[src/rtl/shift_pkg.sv]
// shift_pkg: shift op encoding and the single-stage power-of-two shift shared by the stages
package shift_pkg;
  typedef enum logic [1:0] {SHIFT_SLL, SHIFT_SRL, SHIFT_SRA, SHIFT_ROR} shift_op_t;
  localparam int MAX_W = 64;
  function automatic logic [MAX_W-1:0] shift_by_pow2(shift_op_t op, logic [MAX_W-1:0] data, int unsigned k, int unsigned w);
    logic [MAX_W-1:0] m, d, fill;
    int unsigned n;
    n = 1 << k;
    m = {MAX_W{1'b1}} >> (MAX_W - w);
    d = data & m;
    fill = d[w-1] ? (m & ~(m >> n)) : '0;
    return op == SHIFT_SLL ? (d << n) & m :
           op == SHIFT_SRL ? d >> n :
           op == SHIFT_SRA ? (d >> n) | fill :
                             ((d >> n) | (d << (w - n))) & m;
  endfunction
endpackage

[src/rtl/shift_stage.sv]
// shift_stage: one conditional 2^K shift with its pipeline register and handshake
module shift_stage
  import shift_pkg::*;
#(
  parameter int WIDTH = 8,
  parameter int SHAMT_W = 3,
  parameter int TAG_W = 4,
  parameter int K = 0
) (
  input  logic               clk,
  input  logic               rst_n,
  input  logic               up_valid,
  output logic               up_ready,
  input  logic [1:0]         up_op,
  input  logic [WIDTH-1:0]   up_data,
  input  logic [SHAMT_W-1:0] up_shamt,
  input  logic [TAG_W-1:0]   up_tag,
  input  logic               down_ready,
  output logic               valid,
  output logic [1:0]         op,
  output logic [WIDTH-1:0]   data,
  output logic [SHAMT_W-1:0] shamt,
  output logic [TAG_W-1:0]   tag
);
  logic [WIDTH-1:0] shifted;
  assign up_ready = !valid || down_ready;
  assign shifted = up_shamt[K] ? WIDTH'(shift_by_pow2(shift_op_t'(up_op), MAX_W'(up_data), K, WIDTH)) : up_data;
  // load a new beat (or bubble) whenever this stage is empty or its content moves on
  always_ff @(posedge clk or negedge rst_n)
    if (!rst_n) begin
      valid <= 1'b0;
      op <= '0;
      data <= '0;
      shamt <= '0;
      tag <= '0;
    end else if (up_ready) begin
      valid <= up_valid;
      if (up_valid) begin
        op <= up_op;
        data <= shifted;
        shamt <= up_shamt;
        tag <= up_tag;
      end
    end
endmodule

[src/rtl/barrel_shifter_pipe.sv]
// barrel_shifter_pipe: pipelined log-stage barrel shifter (SLL/SRL/SRA/ROR) with valid/ready
module barrel_shifter_pipe
  import shift_pkg::*;
#(
  parameter int WIDTH = 8,
  localparam int SHAMT_W = $clog2(WIDTH),
  parameter int TAG_W = 4
) (
  input  logic               clk,
  input  logic               rst_n,
  input  logic               in_valid,
  output logic               in_ready,
  input  logic [1:0]         in_op,
  input  logic [WIDTH-1:0]   in_data,
  input  logic [SHAMT_W-1:0] in_shamt,
  input  logic [TAG_W-1:0]   in_tag,
  output logic               out_valid,
  input  logic               out_ready,
  output logic [WIDTH-1:0]   out_data,
  output logic [TAG_W-1:0]   out_tag,
  output logic               out_zero
);
  logic               v [SHAMT_W+1];
  logic               r [SHAMT_W+1];
  logic [1:0]         o [SHAMT_W+1];
  logic [WIDTH-1:0]   d [SHAMT_W+1];
  logic [SHAMT_W-1:0] s [SHAMT_W+1];
  logic [TAG_W-1:0]   t [SHAMT_W+1];
  assign v[0] = in_valid;
  assign o[0] = in_op;
  assign d[0] = in_data;
  assign s[0] = in_shamt;
  assign t[0] = in_tag;
  assign r[SHAMT_W] = out_ready;
  assign in_ready = r[0];
  assign out_valid = v[SHAMT_W];
  assign out_data = d[SHAMT_W];
  assign out_tag = t[SHAMT_W];
  assign out_zero = ~|out_data;
  for (genvar k = 0; k < SHAMT_W; k++) begin : g_stage
    shift_stage #(.WIDTH(WIDTH), .SHAMT_W(SHAMT_W), .TAG_W(TAG_W), .K(k)) u_stage (
      .clk(clk), .rst_n(rst_n),
      .up_valid(v[k]), .up_ready(r[k]), .up_op(o[k]), .up_data(d[k]), .up_shamt(s[k]), .up_tag(t[k]),
      .down_ready(r[k+1]),
      .valid(v[k+1]), .op(o[k+1]), .data(d[k+1]), .shamt(s[k+1]), .tag(t[k+1])
    );
  end
endmodule

[config.mk]
export PLATFORM = ihp-sg13g2
export DESIGN_NAME = barrel_shifter_pipe
export DESIGN_NICKNAME = d
export VERILOG_FILES = /design/src/rtl/shift_pkg.sv /design/src/rtl/shift_stage.sv /design/src/rtl/barrel_shifter_pipe.sv
export SDC_FILE = /design/constraint.sdc
export NUM_CORES = 1
export LEC_CHECK = 0
export ABC_AREA = 1
export BUFFER_PORTS_ARGS = -buffer_cell sg13g2_buf_2
export CAP_MARGIN = 20
export CELL_PAD_IN_SITES_DETAIL_PLACEMENT = 0
export CELL_PAD_IN_SITES_GLOBAL_PLACEMENT = 1
export CORE_ASPECT_RATIO = 0.75
export CORE_MARGIN = 22
export CORE_UTILIZATION = 48
export DETAILED_ROUTE_END_ITERATION = 12
export GPL_TIMING_DRIVEN = 0
export PLACE_DENSITY = 0.94
export REMOVE_ABC_BUFFERS = 1
export SETUP_SLACK_MARGIN = 0.3
export SLEW_MARGIN = 10
export SYNTH_ARGS = -nofsm -noshare
export SYNTH_HDL_FRONTEND = slang
export SYNTH_SLANG_ARGS = --single-unit
[constraint.sdc]
create_clock -name clk -period 1.1 [get_ports clk]
set_input_delay 0.055 -clock clk [delete_from_list [all_inputs] [get_ports clk]]
set_output_delay 0.055 -clock clk [all_outputs]
set_load 0.02 [all_outputs]
# Word-level counts from Yosys, hierarchy flattened

Cells that the tools add are included.

Logic and storage cells: 54
Bits in writable memories: 0
Memories kept: 0
ROM bits: 0
Latch bits: 0
Input port bits: 21
Output and inout bits: 15
Register bits: 49

Muxes and demuxes: 15
Multipliers: 0
Div/mod/pow operators: 0
Shift operators: 0
$lt $le $gt $ge: 0
Bitwise gates (word level): 6
Reductions and logical operators: 14
$add $sub $neg: 0
Equality and inequality tests: 6

Operator list:

| kind               | count |
|---|---|
| $mux 8             | 15 |
| $or 4x8->8         | 2 |
| $or 6x8->8         | 2 |
| $or 7x8->8         | 2 |
| $reduce_or 8->1    | 1 |
| $eq 2x1->1 const B | 3 |
| $eq 2x2->1 const B | 3 |
| $logic_not 2->1    | 3 |
| $reduce_and 2->1   | 3 |
| $logic_not 1->1    | 4 |
| $logic_or 1x1->1   | 3 |

# Depth between registers and ports, before layout

Gate-level depths: netlist (run 1).

Depth in word-level cells: 6
Mapped depth: 8
Gate-level depth less buffers: 7

# Cells and area by module

A second synthesis (run 1) with hierarchy kept.

Cells, all modules: 297
Area total of the unflattened synthesis: 4838.9 um^2

Modules (own cells, without submodules):

| module                            | area each (um^2) | sequential area each (um^2) | instances | cells an instance |
|---|---|---|---|---|
| shift_stage at g_stage[1].u_stage | 1614.7           | 881.8                       | 1         | 104 |
| shift_stage at g_stage[0].u_stage | 1611.1           | 881.8                       | 1         | 97 |
| shift_stage at g_stage[2].u_stage | 1540.4           | 881.8                       | 1         | 89 |
| barrel_shifter_pipe               | 72.6             | 0.0                         | 1         | 7 |

# Worst setup path after synthesis (run 1)

OpenSTA, ideal clock, no wires.

Kind: register -> register
Start point: register g_stage[2].u_stage.valid
End point: register g_stage[0].u_stage.data[0]
Setup time: 0.128 ns
Path buffers: 2
Slack: 0.227 ns
Required time: 0.972 ns
Period minus slack after synthesis: 0.873 ns
Data arrival time: 0.746 ns
Cell stages (with the launch flop): 9
Path through: dfrbpq_1 > inv_4 > nor2_2 > nand3_1 > buf_4 > nand2_2 > buf_8 > nand2_1 > o21ai_1

Longest elaborated chain between the ends: 5

Ends and longest elaborated chain:

| what                          | RTL line                  | text |
|---|---|---|
| from (decl)                   | shift_stage.sv:19         | `output logic valid,` |
| from (signal assigned)        | shift_stage.sv:37         | `valid <= up_valid;` |
| $logic_not 1->1               | shift_stage.sv:26         | `assign up_ready = !valid \|\| down_ready;` |
| $logic_or 1x1->1 (3 in a row) | shift_stage.sv:26         |  |
| net in_ready                  | barrel_shifter_pipe.sv:12 | `output logic in_ready,` |
| $reduce_and 2->1 (no line)    | n/a                       |  |
| to (signal assigned)          | shift_stage.sv:40         | `data <= shifted;` |
| to (decl)                     | shift_stage.sv:21         | `output logic [WIDTH-1:0] data,` |

The timed path passes the listed nets, and every way through them passes these cells.
A chain may end at the register's enable or synchronous reset.

# Final worst setup path (run 1)

Start point: register g_stage[2].u_stage.valid
End point: register g_stage[0].u_stage.data[6]

Longest elaborated chain between the ends: 5

Ends and longest elaborated chain:

| what                          | RTL line |
|---|---|
| $logic_not 1->1               | shift_stage.sv:26 |
| $logic_or 1x1->1 (3 in a row) | shift_stage.sv:26 |
| $reduce_and 2->1 (no line)    | n/a |

Every way passes these cells.

==> results.sh, run 1 <==
export IMPL_status="finished with violations"
export IMPL_violations="setup timing"
export IMPL_cpMostUsedCell="buf_1"
export IMPL_insertion_delay_ps=240
export IMPL_synth_area_top_cells="dfrbpq_1, nand2_1, a21oi_1"
export IMPL_clock_sinks=46
export IMPL_dp_hpwl_um=5987
export IMPL_clockRootBuffer="buf_4"
export IMPL_setup_worst_path_end_class="flop"
export IMPL_synth_top_flop_cell="dfrbpq_1"
export IMPL_hold_depth=4
export IMPL_r2r_setup_slack_ps=-60
export IMPL_metal4_length_um=220
export IMPL_syn_cell_area_um2=4431
export IMPL_h_tree_depth=3
export IMPL_drv_cap=0
export IMPL_hold_viol=0
export IMPL_grt_metal2_usage=0.1638
export IMPL_fp_dieH_um=127.2
export IMPL_core_um2=8764
export IMPL_grt_max_degree=9
export IMPL_drtIter0Drc=77
export IMPL_setup_slack_ps=-56.84
export IMPL_r2r_start="g_stage[2].u_stage.valid$_DFFE_PN0P_"
export IMPL_clock_skew_ps=8.511
export IMPL_die_area_um2=19710
export IMPL_cts_buffers=9
export IMPL_grt_overflow=0
export IMPL_total_power_mw=5.895
export IMPL_path_buf_inv=9
export IMPL_max_clock_freq_mhz=864.4
export IMPL_hold_path_class="primary input to flop"
export IMPL_seqCellArea_um2=2266
export IMPL_yosysMostFrequentCell="nand2_1"
export IMPL_timing_slew_headroom=0.9028
export IMPL_ys_warn_count=1
export IMPL_grt_util_all_layers=0.06269
export IMPL_tightest_slew_ps=243.6
export IMPL_cp_cell_sequence="inv_4 > nor2_2 > nand3_1 > buf_1 > buf_1 > buf_1 > buf_1 > buf_1 > buf_1 > buf_1 > buf_1 > nand3_1 > nor2b_1 > nor2_1"
export IMPL_vdd_drop_max_mv=14.34
export IMPL_syn_area_per_cell_um2=14.53
export IMPL_grt_use_metal3=0.09583
export IMPL_n_tap_cell=0
export IMPL_cp_slowest_cell="dfrbpq_2"
export IMPL_leakage_nw=228.8
export IMPL_critPathTopFamily="buffers and inverters"
export IMPL_yosysUniqueCellTypes=23
export IMPL_r2r_worst_path_cells=14
export IMPL_tritoncts="done"
export IMPL_postRouteAntennaNets=0
export IMPL_via_per_inst=5.788
export IMPL_initial_utilization=0.5056
export IMPL_antenna_cells=0
export IMPL_power_density_nw_per_um2=992.1
export IMPL_wl_per_cell_um=22.86
export IMPL_finish_net_count=427
export IMPL_startpoint_type="flop"
export IMPL_portBuffers=35
export IMPL_crit_required_ps=1220
export IMPL_vias=2350
export IMPL_yosysTopAreaCellShare=0.5086
export IMPL_ys_seq_area_frac=0.5086
export IMPL_crit_type="flop to flop"
export IMPL_rsz0062_at_grt="yes"
export IMPL_ys_ff_latch=46
export IMPL_yosys_area_top_type="dfrbpq_1"
export IMPL_critical_path_max_fanout=2
export IMPL_rows=21
export IMPL_grt_use_metal4=0
export IMPL_grt_pass1_vias=2271
export IMPL_dieWidth_um=154.9
export IMPL_antenna_found_initial=0
export IMPL_fillers=406
export IMPL_drt_metal2_wl_um=5093
export IMPL_drc=0
export IMPL_crit_start="g_stage[2].u_stage.valid$_DFFE_PN0P_"
export IMPL_final_period_utilization=1.052
export IMPL_fin_crit_ps=1157
export IMPL_clock_path_buffers=2
export IMPL_regToRegEndpoint="g_stage[0].u_stage.data[6]$_DFFE_PN0P_"
export IMPL_drive_gt1_frac=0.3325
export IMPL_firstDrtPassIters=4
export IMPL_hold_slack_ps=57.60
export IMPL_cp_arrival_ps=1280
export IMPL_grt_pass1_wl_um=13950
export IMPL_synth_cells=305
export IMPL_wl_metal3_um=3968
export IMPL_routed_wl_um=9282
export IMPL_finalMaxSlewViolations=0
export IMPL_io_pins=36
export IMPL_setup_viol_count_final=3
export IMPL_worstHoldEndpoint="g_stage[2].u_stage.valid$_DFFE_PN0P_"
export IMPL_routabilityCongestion=0.4958
export IMPL_drv_fanout=0
export IMPL_multi_input_area_um2=1894
export IMPL_hold_start="out_ready"
export IMPL_synth_commonest_cells="nand2_1, dfrbpq_1, a21oi_1"
export IMPL_areaGrowthSynthToFinish_pct=34.11
export IMPL_clkSlewWorstSetupHoldPaths_ps=50
export IMPL_worst_path_largest_cell_delay_ps=200
export IMPL_top_usage_layer="Metal2"
[how the worst max path moves through the flow]
| stage | end | slack (ps) | cells after the start |
|---|---|---|---|
| 2_1_floorplan | g_stage[0].u_stage.data[1]$_DFFE_PN0P_ | -200 | 7 |
| 3_3_place_gp | g_stage[0].u_stage.data[2]$_DFFE_PN0P_ | -270 | 7 |
| 3_5_place_dp | g_stage[0].u_stage.shamt[2]$_DFFE_PN0P_ | -450 | 10 |
| 4_1_cts | g_stage[0].u_stage.data[6]$_DFFE_PN0P_ | 10 | 14 |
| 5_1_grt | g_stage[0].u_stage.data[6]$_DFFE_PN0P_ | -130 | 14 |
| 6_report | g_stage[0].u_stage.data[6]$_DFFE_PN0P_ | -60 | 14 |
[flip-flops by register name (all words and copies together) (netlist names)]
register,flops
g_stage.u_stage.data,24
g_stage.u_stage.tag,12
g_stage.u_stage.op,4
g_stage.u_stage.shamt,3
g_stage.u_stage.valid,3
[through the flow]
step	setup WS (ps)	util	setup TNS, ps	instance area (um^2)	std cells
floorplan	-200.0	-	-2718	4218	287
global placement	-272.4	0.5176	-3698	4536	322
detailed placement	-451.3	0.5375	-3241	4710	346
CTS	13.94	0.6319	0	5538	398
global route	-134.6	0.6781	-647.6	5942	406
finish	-56.84	0.6781	-79.74	5942	406
[layout by cell type, fill, tap and decap left out]
cell,netlist,layout
a21oi_1,40,28
a21oi_2,4,16
a22oi_1,3,3
and2_1,1,1
buf_1,8,37
buf_16,0,5
buf_2,5,42
buf_4,1,11
buf_8,4,16
dfrbpq_1,46,39
dfrbpq_2,0,7
dlygate4sd3_1,0,6
inv_1,39,41
inv_4,1,1
inv_8,0,2
mux2_1,3,3
nand2_1,55,47
nand2_2,3,11
nand2b_1,4,4
nand3_1,11,11
nor2_1,31,17
nor2_2,8,22
nor2b_1,8,8
nor3_1,6,6
nor4_2,0,2
o21ai_1,20,20
[cell type report]
| class | instances | share of cell area |
|---|---|---|
| clock buffers | 9 | 0.02198 |
| clock inverters | 2 | 0.001832 |
| inverters | 42 | 0.04366 |
| multi-input cells | 199 | 0.3188 |
| flip-flops and latches | 46 | 0.3814 |
| repair buffers | 108 | 0.2324 |
[kinds of logic after synthesis]
group	synth area share
AOI/OAI and AO/OA	0.1433
buffers and inverters	0.1016
DFF	0.5086
and+or+nand+nor	0.2342
muxes	0.01229
[layer usage]
metal | part of all wire | vias to the layer above
Metal4 | 0.024 | 0
Metal5 | 0 | -
Metal2 | 0.55 | 1093
Metal1 | - | 1208
Metal3 | 0.43 | 49
[power breakdown]
| group | internal, mW | switching, mW |
|---|---|---|
| registers | 3.01 | 0.298 |
| logic | 0.918 | 0.984 |
| clock network | 0.307 | 0.378 |
| total | 4.24 | 1.66 |
[timing repair]
| action | in CTS | in global routing |
|---|---|---|
| hold buffers | 6 | 0 |
| gates resized for setup | 55 | 53 |
| pin swaps | 4 | 11 |
| setup endpoints to repair | 48 | 49 |
| setup buffers | 35 | 8 |
| endpoints found under the hold margin | 6 | 0 |
| cloned | 0 | 0 |
[worst min-delay path, cell delays in order]
cell     delay [ps]
buf_2            60
inv_1            40
nand2_1          40
nand2_1          50
Power figures use the tool's default switching activity.
==> inputs of run 2 (changes only) <==
--- a/config.mk
+++ b/config.mk
@@ -10,7 +10,7 @@
 export CAP_MARGIN = 20
 export CELL_PAD_IN_SITES_DETAIL_PLACEMENT = 0
 export CELL_PAD_IN_SITES_GLOBAL_PLACEMENT = 1
-export CORE_ASPECT_RATIO = 0.75
+export CORE_ASPECT_RATIO = 0.9
 export CORE_MARGIN = 22
 export CORE_UTILIZATION = 48
 export DETAILED_ROUTE_END_ITERATION = 12
==> results.sh, run 2 (same netlist as run 1, synthesis figures left out) <==
export IMPL_status="complete, no violations"
export IMPL_dieWidth_um=145.3
export IMPL_layout_common_cells="buf_2, inv_1, nand2_1, dfrbpq_1, a21oi_1"
export IMPL_via_per_inst=5.837
export IMPL_largest_register="g_stage.u_stage.data"
export IMPL_firstDrtPassIters=4
export IMPL_grt_overflow=0
export IMPL_final_common_cell="buf_2"
export IMPL_io_pins=36
export IMPL_r2r_worst_path_cells=10
export IMPL_setup_worst_path_end_class="flop"
export IMPL_drv_cap=0
export IMPL_drt_metal2_wl_um=4859
export IMPL_clockRootBuffer="buf_4"
export IMPL_hold_slack_ps=25.02
export IMPL_tightest_slew_ps=242.1
export IMPL_clkSlewWorstSetupHoldPaths_ps=50
export IMPL_areaGrowthSynthToFinish_pct=31.41
export IMPL_grt_pass1_vias=2298
export IMPL_clock_path_buffers=2
export IMPL_dp_hpwl_um=5915
export IMPL_critical_path_max_fanout=4
export IMPL_routed_wl_um=9206
export IMPL_core_um2=8764
export IMPL_n_tap_cell=0
export IMPL_hold_viol=0
export IMPL_leakage_nw=231.0
export IMPL_worst_path_largest_cell_delay_ps=220
export IMPL_finish_net_count=419
export IMPL_largest_register_ffs=24
export IMPL_metal4_length_um=631
export IMPL_insertion_delay_ps=230
export IMPL_fp_dieH_um=135.1
export IMPL_power_density_nw_per_um2=1016
export IMPL_max_clock_freq_mhz=915.7
export IMPL_p_seq_frac=0.558
export IMPL_drv_fanout=0
export IMPL_grt_max_degree=9
export IMPL_final_util=0.6644
export IMPL_finalMaxSlewViolations=0
export IMPL_fillers=423
export IMPL_clock_skew_ps=10.49
export IMPL_drive_gt1_frac=0.3392
export IMPL_final_area_um2=5822
export IMPL_cp_arrival_ps=1210
export IMPL_clock_sinks=46
export IMPL_wl_metal3_um=3680
export IMPL_swShare=0.2764
export IMPL_crit_type="flop to flop"
export IMPL_postRouteAntennaNets=0
export IMPL_setup_viol_count_final=0
export IMPL_drc=0
export IMPL_power_combinational_fraction=0.327
export IMPL_cp_cell_sequence="nand3_1 > buf_1 > buf_2 > buf_1 > buf_2 > buf_1 > buf_1 > buf_2 > buf_8 > nand2_2"
export IMPL_cpMostUsedCell="buf_1"
export IMPL_placed_cell_area_um2=4717
export IMPL_p_int_mw=4.278
export IMPL_cts_buffers=9
export IMPL_h_tree_depth=3
export IMPL_cp_slowest_cell="dfrbpq_2"
export IMPL_initial_utilization=0.5056
export IMPL_multi_input_area_um2=1880
export IMPL_hold_path_class="primary input to flop"
export IMPL_vias=2323
export IMPL_grt_util_all_layers=0.06337
export IMPL_crit_required_ps=1220
export IMPL_timing_slew_headroom=0.9035
export IMPL_rsz0062_at_grt="yes"
export IMPL_startpoint_type="flop"
export IMPL_p_sw_mw=1.635
export IMPL_wl_per_cell_um=23.13
export IMPL_routabilityCongestion=0.5317
export IMPL_fin_crit_ps=1092
export IMPL_reg_top3="g_stage.u_stage.data: 24 flops, g_stage.u_stage.tag: 12 flops, g_stage.u_stage.op: 4 flops"
export IMPL_final_period_utilization=0.9928
export IMPL_drtIter0Drc=142
export IMPL_antenna_cells=0
export IMPL_portBuffers=35
export IMPL_power_share_clock=0.114
export IMPL_die_area_um2=19630
export IMPL_hold_depth=3
export IMPL_grt_pass1_wl_um=13970
export IMPL_vdd_drop_max_mv=8.530
export IMPL_antenna_found_initial=0
export IMPL_seqCellArea_um2=2266
export IMPL_tritoncts="done"
export IMPL_rows=23
==> run 2: per-layer routing <==
metal,global-route usage,vias to the layer above,share of wire
Metal5,0,-,0.0037
Metal4,0.005109,2,0.069
Metal3,0.09038,99,0.40
Metal2,0.1703,1029,0.53
Metal1,-,1193,-
==> run 2: what timing repair did <==
| item | 4_1_cts | 5_1_grt |
|---|---|---|
| endpoints found under the hold margin | 5 | 0 |
| gates resized for setup | 84 | 21 |
| endpoints found under the setup margin | 48 | 48 |
| setup buffers | 30 | 5 |
| hold buffers | 5 | 0 |
| pin swaps | 16 | 6 |
==> run 2: path summary, 6_finish.rpt <==
| kind | start | to | slack [ps] |
|---|---|---|---|
| setup reg to reg | g_stage[2].u_stage.valid$_DFFE_PN0P_ | g_stage[1].u_stage.valid$_DFFE_PN0P_ | 8 |
| hold / removal | in_tag[2] | g_stage[0].u_stage.tag[2]$_DFFE_PN0P_ | 30 |
| setup / recovery | g_stage[2].u_stage.valid$_DFFE_PN0P_ | g_stage[1].u_stage.valid$_DFFE_PN0P_ | 8 |
| max in group asynchronous | rst_n | g_stage[2].u_stage.tag[0]$_DFFE_PN0P_ | 550 |
| hold reg to reg | g_stage[2].u_stage.tag[3]$_DFFE_PN0P_ | g_stage[2].u_stage.tag[3]$_DFFE_PN0P_ | 290 |
| min in group asynchronous | rst_n | g_stage[1].u_stage.data[3]$_DFFE_PN0P_ | 280 |
==> run 2: layout make-up <==
class,instances,area share
clock inverter,2,0.001870
sequential,46,0.3892
timing repair buffer,100,0.2169
multi-input combinational,199,0.3228
clock buffer,9,0.02244
inverter,42,0.04674
==> run 2: per-stage QoR <==
stage               total power [mW]  setup TNS, ps  worst slack [ps]  instances
floorplan                      4.025          -2718            -200.0        287
global placement               4.445          -3918            -269.1        322
detailed placement             4.557          -4090            -278.2        347
CTS                            5.751              0             178.2        393
global route                   6.197         -162.8            -49.00        398
finish                         5.913              0             7.974        398
==> run 2: worst max-delay path: cells and delay by family, from the launching register on <==
kind	cells	cell delay [ps]
buf+inv	8	610
flops	1	220
simple gates	2	160
==> run 2: power groups by stage <==
stage                     Sequential [mW]  Clock, mW  Combinational [mW]
final                                3.30      0.675                1.94
after global routing                 3.36      0.736                2.11
after CTS                            3.29      0.671                1.79
after detailed placement             3.27          0                1.29
after global placement               3.25          0                1.20
after floorplan                      3.33          0               0.690
==> inputs of run 3 (changes only) <==
--- a/config.mk
+++ b/config.mk
@@ -12,10 +12,11 @@
 export CELL_PAD_IN_SITES_GLOBAL_PLACEMENT = 1
 export CORE_ASPECT_RATIO = 0.9
 export CORE_MARGIN = 22
-export CORE_UTILIZATION = 48
+export CORE_UTILIZATION = 40
+export CTS_BUF_LIST = sg13g2_buf_16
 export DETAILED_ROUTE_END_ITERATION = 12
 export GPL_TIMING_DRIVEN = 0
-export PLACE_DENSITY = 0.94
+export PLACE_DENSITY = 0.85
 export REMOVE_ABC_BUFFERS = 1
 export SETUP_SLACK_MARGIN = 0.3
 export SLEW_MARGIN = 10
==> constraint.sdc (replaced) <==
create_clock -name clk -period 0.9 [get_ports clk]
set_input_delay 0.045 -clock clk [delete_from_list [all_inputs] [get_ports clk]]
set_output_delay 0.045 -clock clk [all_outputs]
set_load 0.02 [all_outputs]
==> results.sh, run 3 (same netlist as run 1, synthesis figures left out) <==
export IMPL_status="finished with violations"
export IMPL_violations="setup timing"
export IMPL_layout_common_cells="buf_2, nand2_1, dfrbpq_1, inv_1, a21oi_1"
export IMPL_tritoncts="done"
export IMPL_largest_register="g_stage.u_stage.data"
export IMPL_fp_dieH_um=143.8
export IMPL_final_area_um2=6042
export IMPL_setup_viol_count_final=27
export IMPL_max_clock_freq_mhz=972.3
export IMPL_tightest_slew_ps=242.3
export IMPL_drtIter0Drc=93
export IMPL_power_density_nw_per_um2=1399
export IMPL_antenna_cells=0
export IMPL_total_power_mw=8.452
export IMPL_h_tree_depth=3
export IMPL_antenna_found_initial=0
export IMPL_grt_pass1_wl_um=14100
export IMPL_crit_type="flop to flop"
export IMPL_p_int_mw=6.325
export IMPL_clock_sinks=46
export IMPL_firstDrtPassIters=4
export IMPL_vias=2195
export IMPL_final_period_utilization=1.143
export IMPL_power_combinational_fraction=0.275
export IMPL_grt_max_degree=9
export IMPL_die_area_um2=22290
export IMPL_p_sw_mw=2.127
export IMPL_final_util=0.5569
export IMPL_finalMaxSlewViolations=0
export IMPL_hold_slack_ps=59.28
export IMPL_dp_hpwl_um=5956
export IMPL_portBuffers=35
export IMPL_grt_util_all_layers=0.05649
export IMPL_via_per_inst=5.657
export IMPL_areaGrowthSynthToFinish_pct=36.36
export IMPL_dieWidth_um=154.9
export IMPL_wl_per_cell_um=22.93
export IMPL_swShare=0.2517
export IMPL_clockRootBuffer="buf_16"
export IMPL_placedCellCount=346
export IMPL_largest_register_ffs=24
export IMPL_startpoint_type="flop"
export IMPL_grt_pass1_vias=2251
export IMPL_critical_path_max_fanout=2
export IMPL_cts_hold_buf=0
export IMPL_fin_crit_ps=1028
export IMPL_leakage_nw=361.5
export IMPL_cp_arrival_ps=1070
export IMPL_hold_viol=0
export IMPL_setup_tns_ps=-1760
export IMPL_grt_overflow=0
export IMPL_rows=26
export IMPL_drv_cap=0
export IMPL_clkSlewWorstSetupHoldPaths_ps=20
export IMPL_reg_top3="g_stage.u_stage.data: 24 flops, g_stage.u_stage.tag: 12 flops, g_stage.u_stage.op: 4 flops"
export IMPL_clock_path_buffers=2
export IMPL_core_um2=10850
export IMPL_rsz0062_at_grt="yes"
export IMPL_setup_worst_path_end_class="flop"
export IMPL_seqCellArea_um2=2264
export IMPL_setup_slack_ps=-128.5
export IMPL_n_tap_cell=0
export IMPL_drc=0
export IMPL_initial_utilization=0.4084
export IMPL_vdd_drop_max_mv=25.74
export IMPL_finish_net_count=409
export IMPL_cts_buffers=9
export IMPL_fillers=553
export IMPL_multi_input_area_um2=1847
export IMPL_p_seq_frac=0.478
export IMPL_routed_wl_um=8898
export IMPL_dp_slack_ps=-706.3
export IMPL_final_common_cell="buf_2"
export IMPL_routabilityCongestion=0.5113
export IMPL_drive_gt1_frac=0.3222
export IMPL_insertion_delay_ps=160
export IMPL_clock_skew_ps=0.8406
export IMPL_io_pins=36
export IMPL_placed_cell_area_um2=4710
export IMPL_timing_slew_headroom=0.9034
export IMPL_crit_required_ps=940
export IMPL_postRouteAntennaNets=0
export IMPL_power_share_clock=0.246
export IMPL_fin_cells=388
export IMPL_drv_fanout=0
export IMPL_hold_path_class="primary input to flop"
## run 3: final cells by class
class	instances	area share
Sequential cell	46	0.3748
Timing Repair Buffer	90	0.2045
Clock buffer	9	0.06757
Clock inverter	2	0.001802
Inverter	42	0.04565
Multi-Input combinational cell	199	0.3057
## run 3: power groups by stage
stage | Sequential, mW | Combinational [mW] | Clock (mW)
after global placement | 3.96 | 1.48 | 0
after CTS | 4.03 | 2.15 | 2.10
after detailed placement | 3.99 | 1.57 | 0
after floorplan | 4.08 | 0.844 | 0
after global routing | 4.10 | 2.55 | 2.17
final | 4.04 | 2.33 | 2.08
## run 3: worst paths after layout
kind                       slack [ps]  cells past startpoint                                      end                             startpoint
hold / removal                     60                      3  g_stage[0].u_stage.shamt[1]$_DFFE_PN0P_                            in_shamt[1]
min in group asynchronous         250                      2   g_stage[0].u_stage.data[3]$_DFFE_PN0P_                                  rst_n
max in group asynchronous         340                      3   g_stage[0].u_stage.data[0]$_DFFE_PN0P_                                  rst_n
hold reg to reg                   290                      2    g_stage[1].u_stage.tag[0]$_DFFE_PN0P_  g_stage[1].u_stage.tag[0]$_DFFE_PN0P_
setup reg to reg                 -130                      9   g_stage[1].u_stage.data[5]$_DFFE_PN0P_   g_stage[2].u_stage.valid$_DFFE_PN0P_
setup / recovery                 -130                      9   g_stage[1].u_stage.data[5]$_DFFE_PN0P_   g_stage[2].u_stage.valid$_DFFE_PN0P_
## run 3: critical path: stages, from the launching register on
cell	delay (ps)
dfrbpq_2	200
buf_1	90
buf_2	90
nand3_1	110
nand2_2	70
buf_1	80
buf_1	70
buf_2	80
a21oi_1	40
a21oi_1	80
## run 3: metal layers
layer,GRT usage,part of all wire,wire [um],vias to the layer above
Metal2,0.1545,0.55,4899,969
Metal4,0.001285,0.039,343,0
Metal5,0,0,0,-
Metal1,-,-,-,1176
Metal3,0.08084,0.41,3654,50
## run 3: what timing repair did
action                                  in CTS  in global routing
gates resized for setup                     84                 16
setup buffers                               29                  2
pin swaps                                   12                  2
cloned                                       0                  0
endpoints found under the setup margin      48                 51
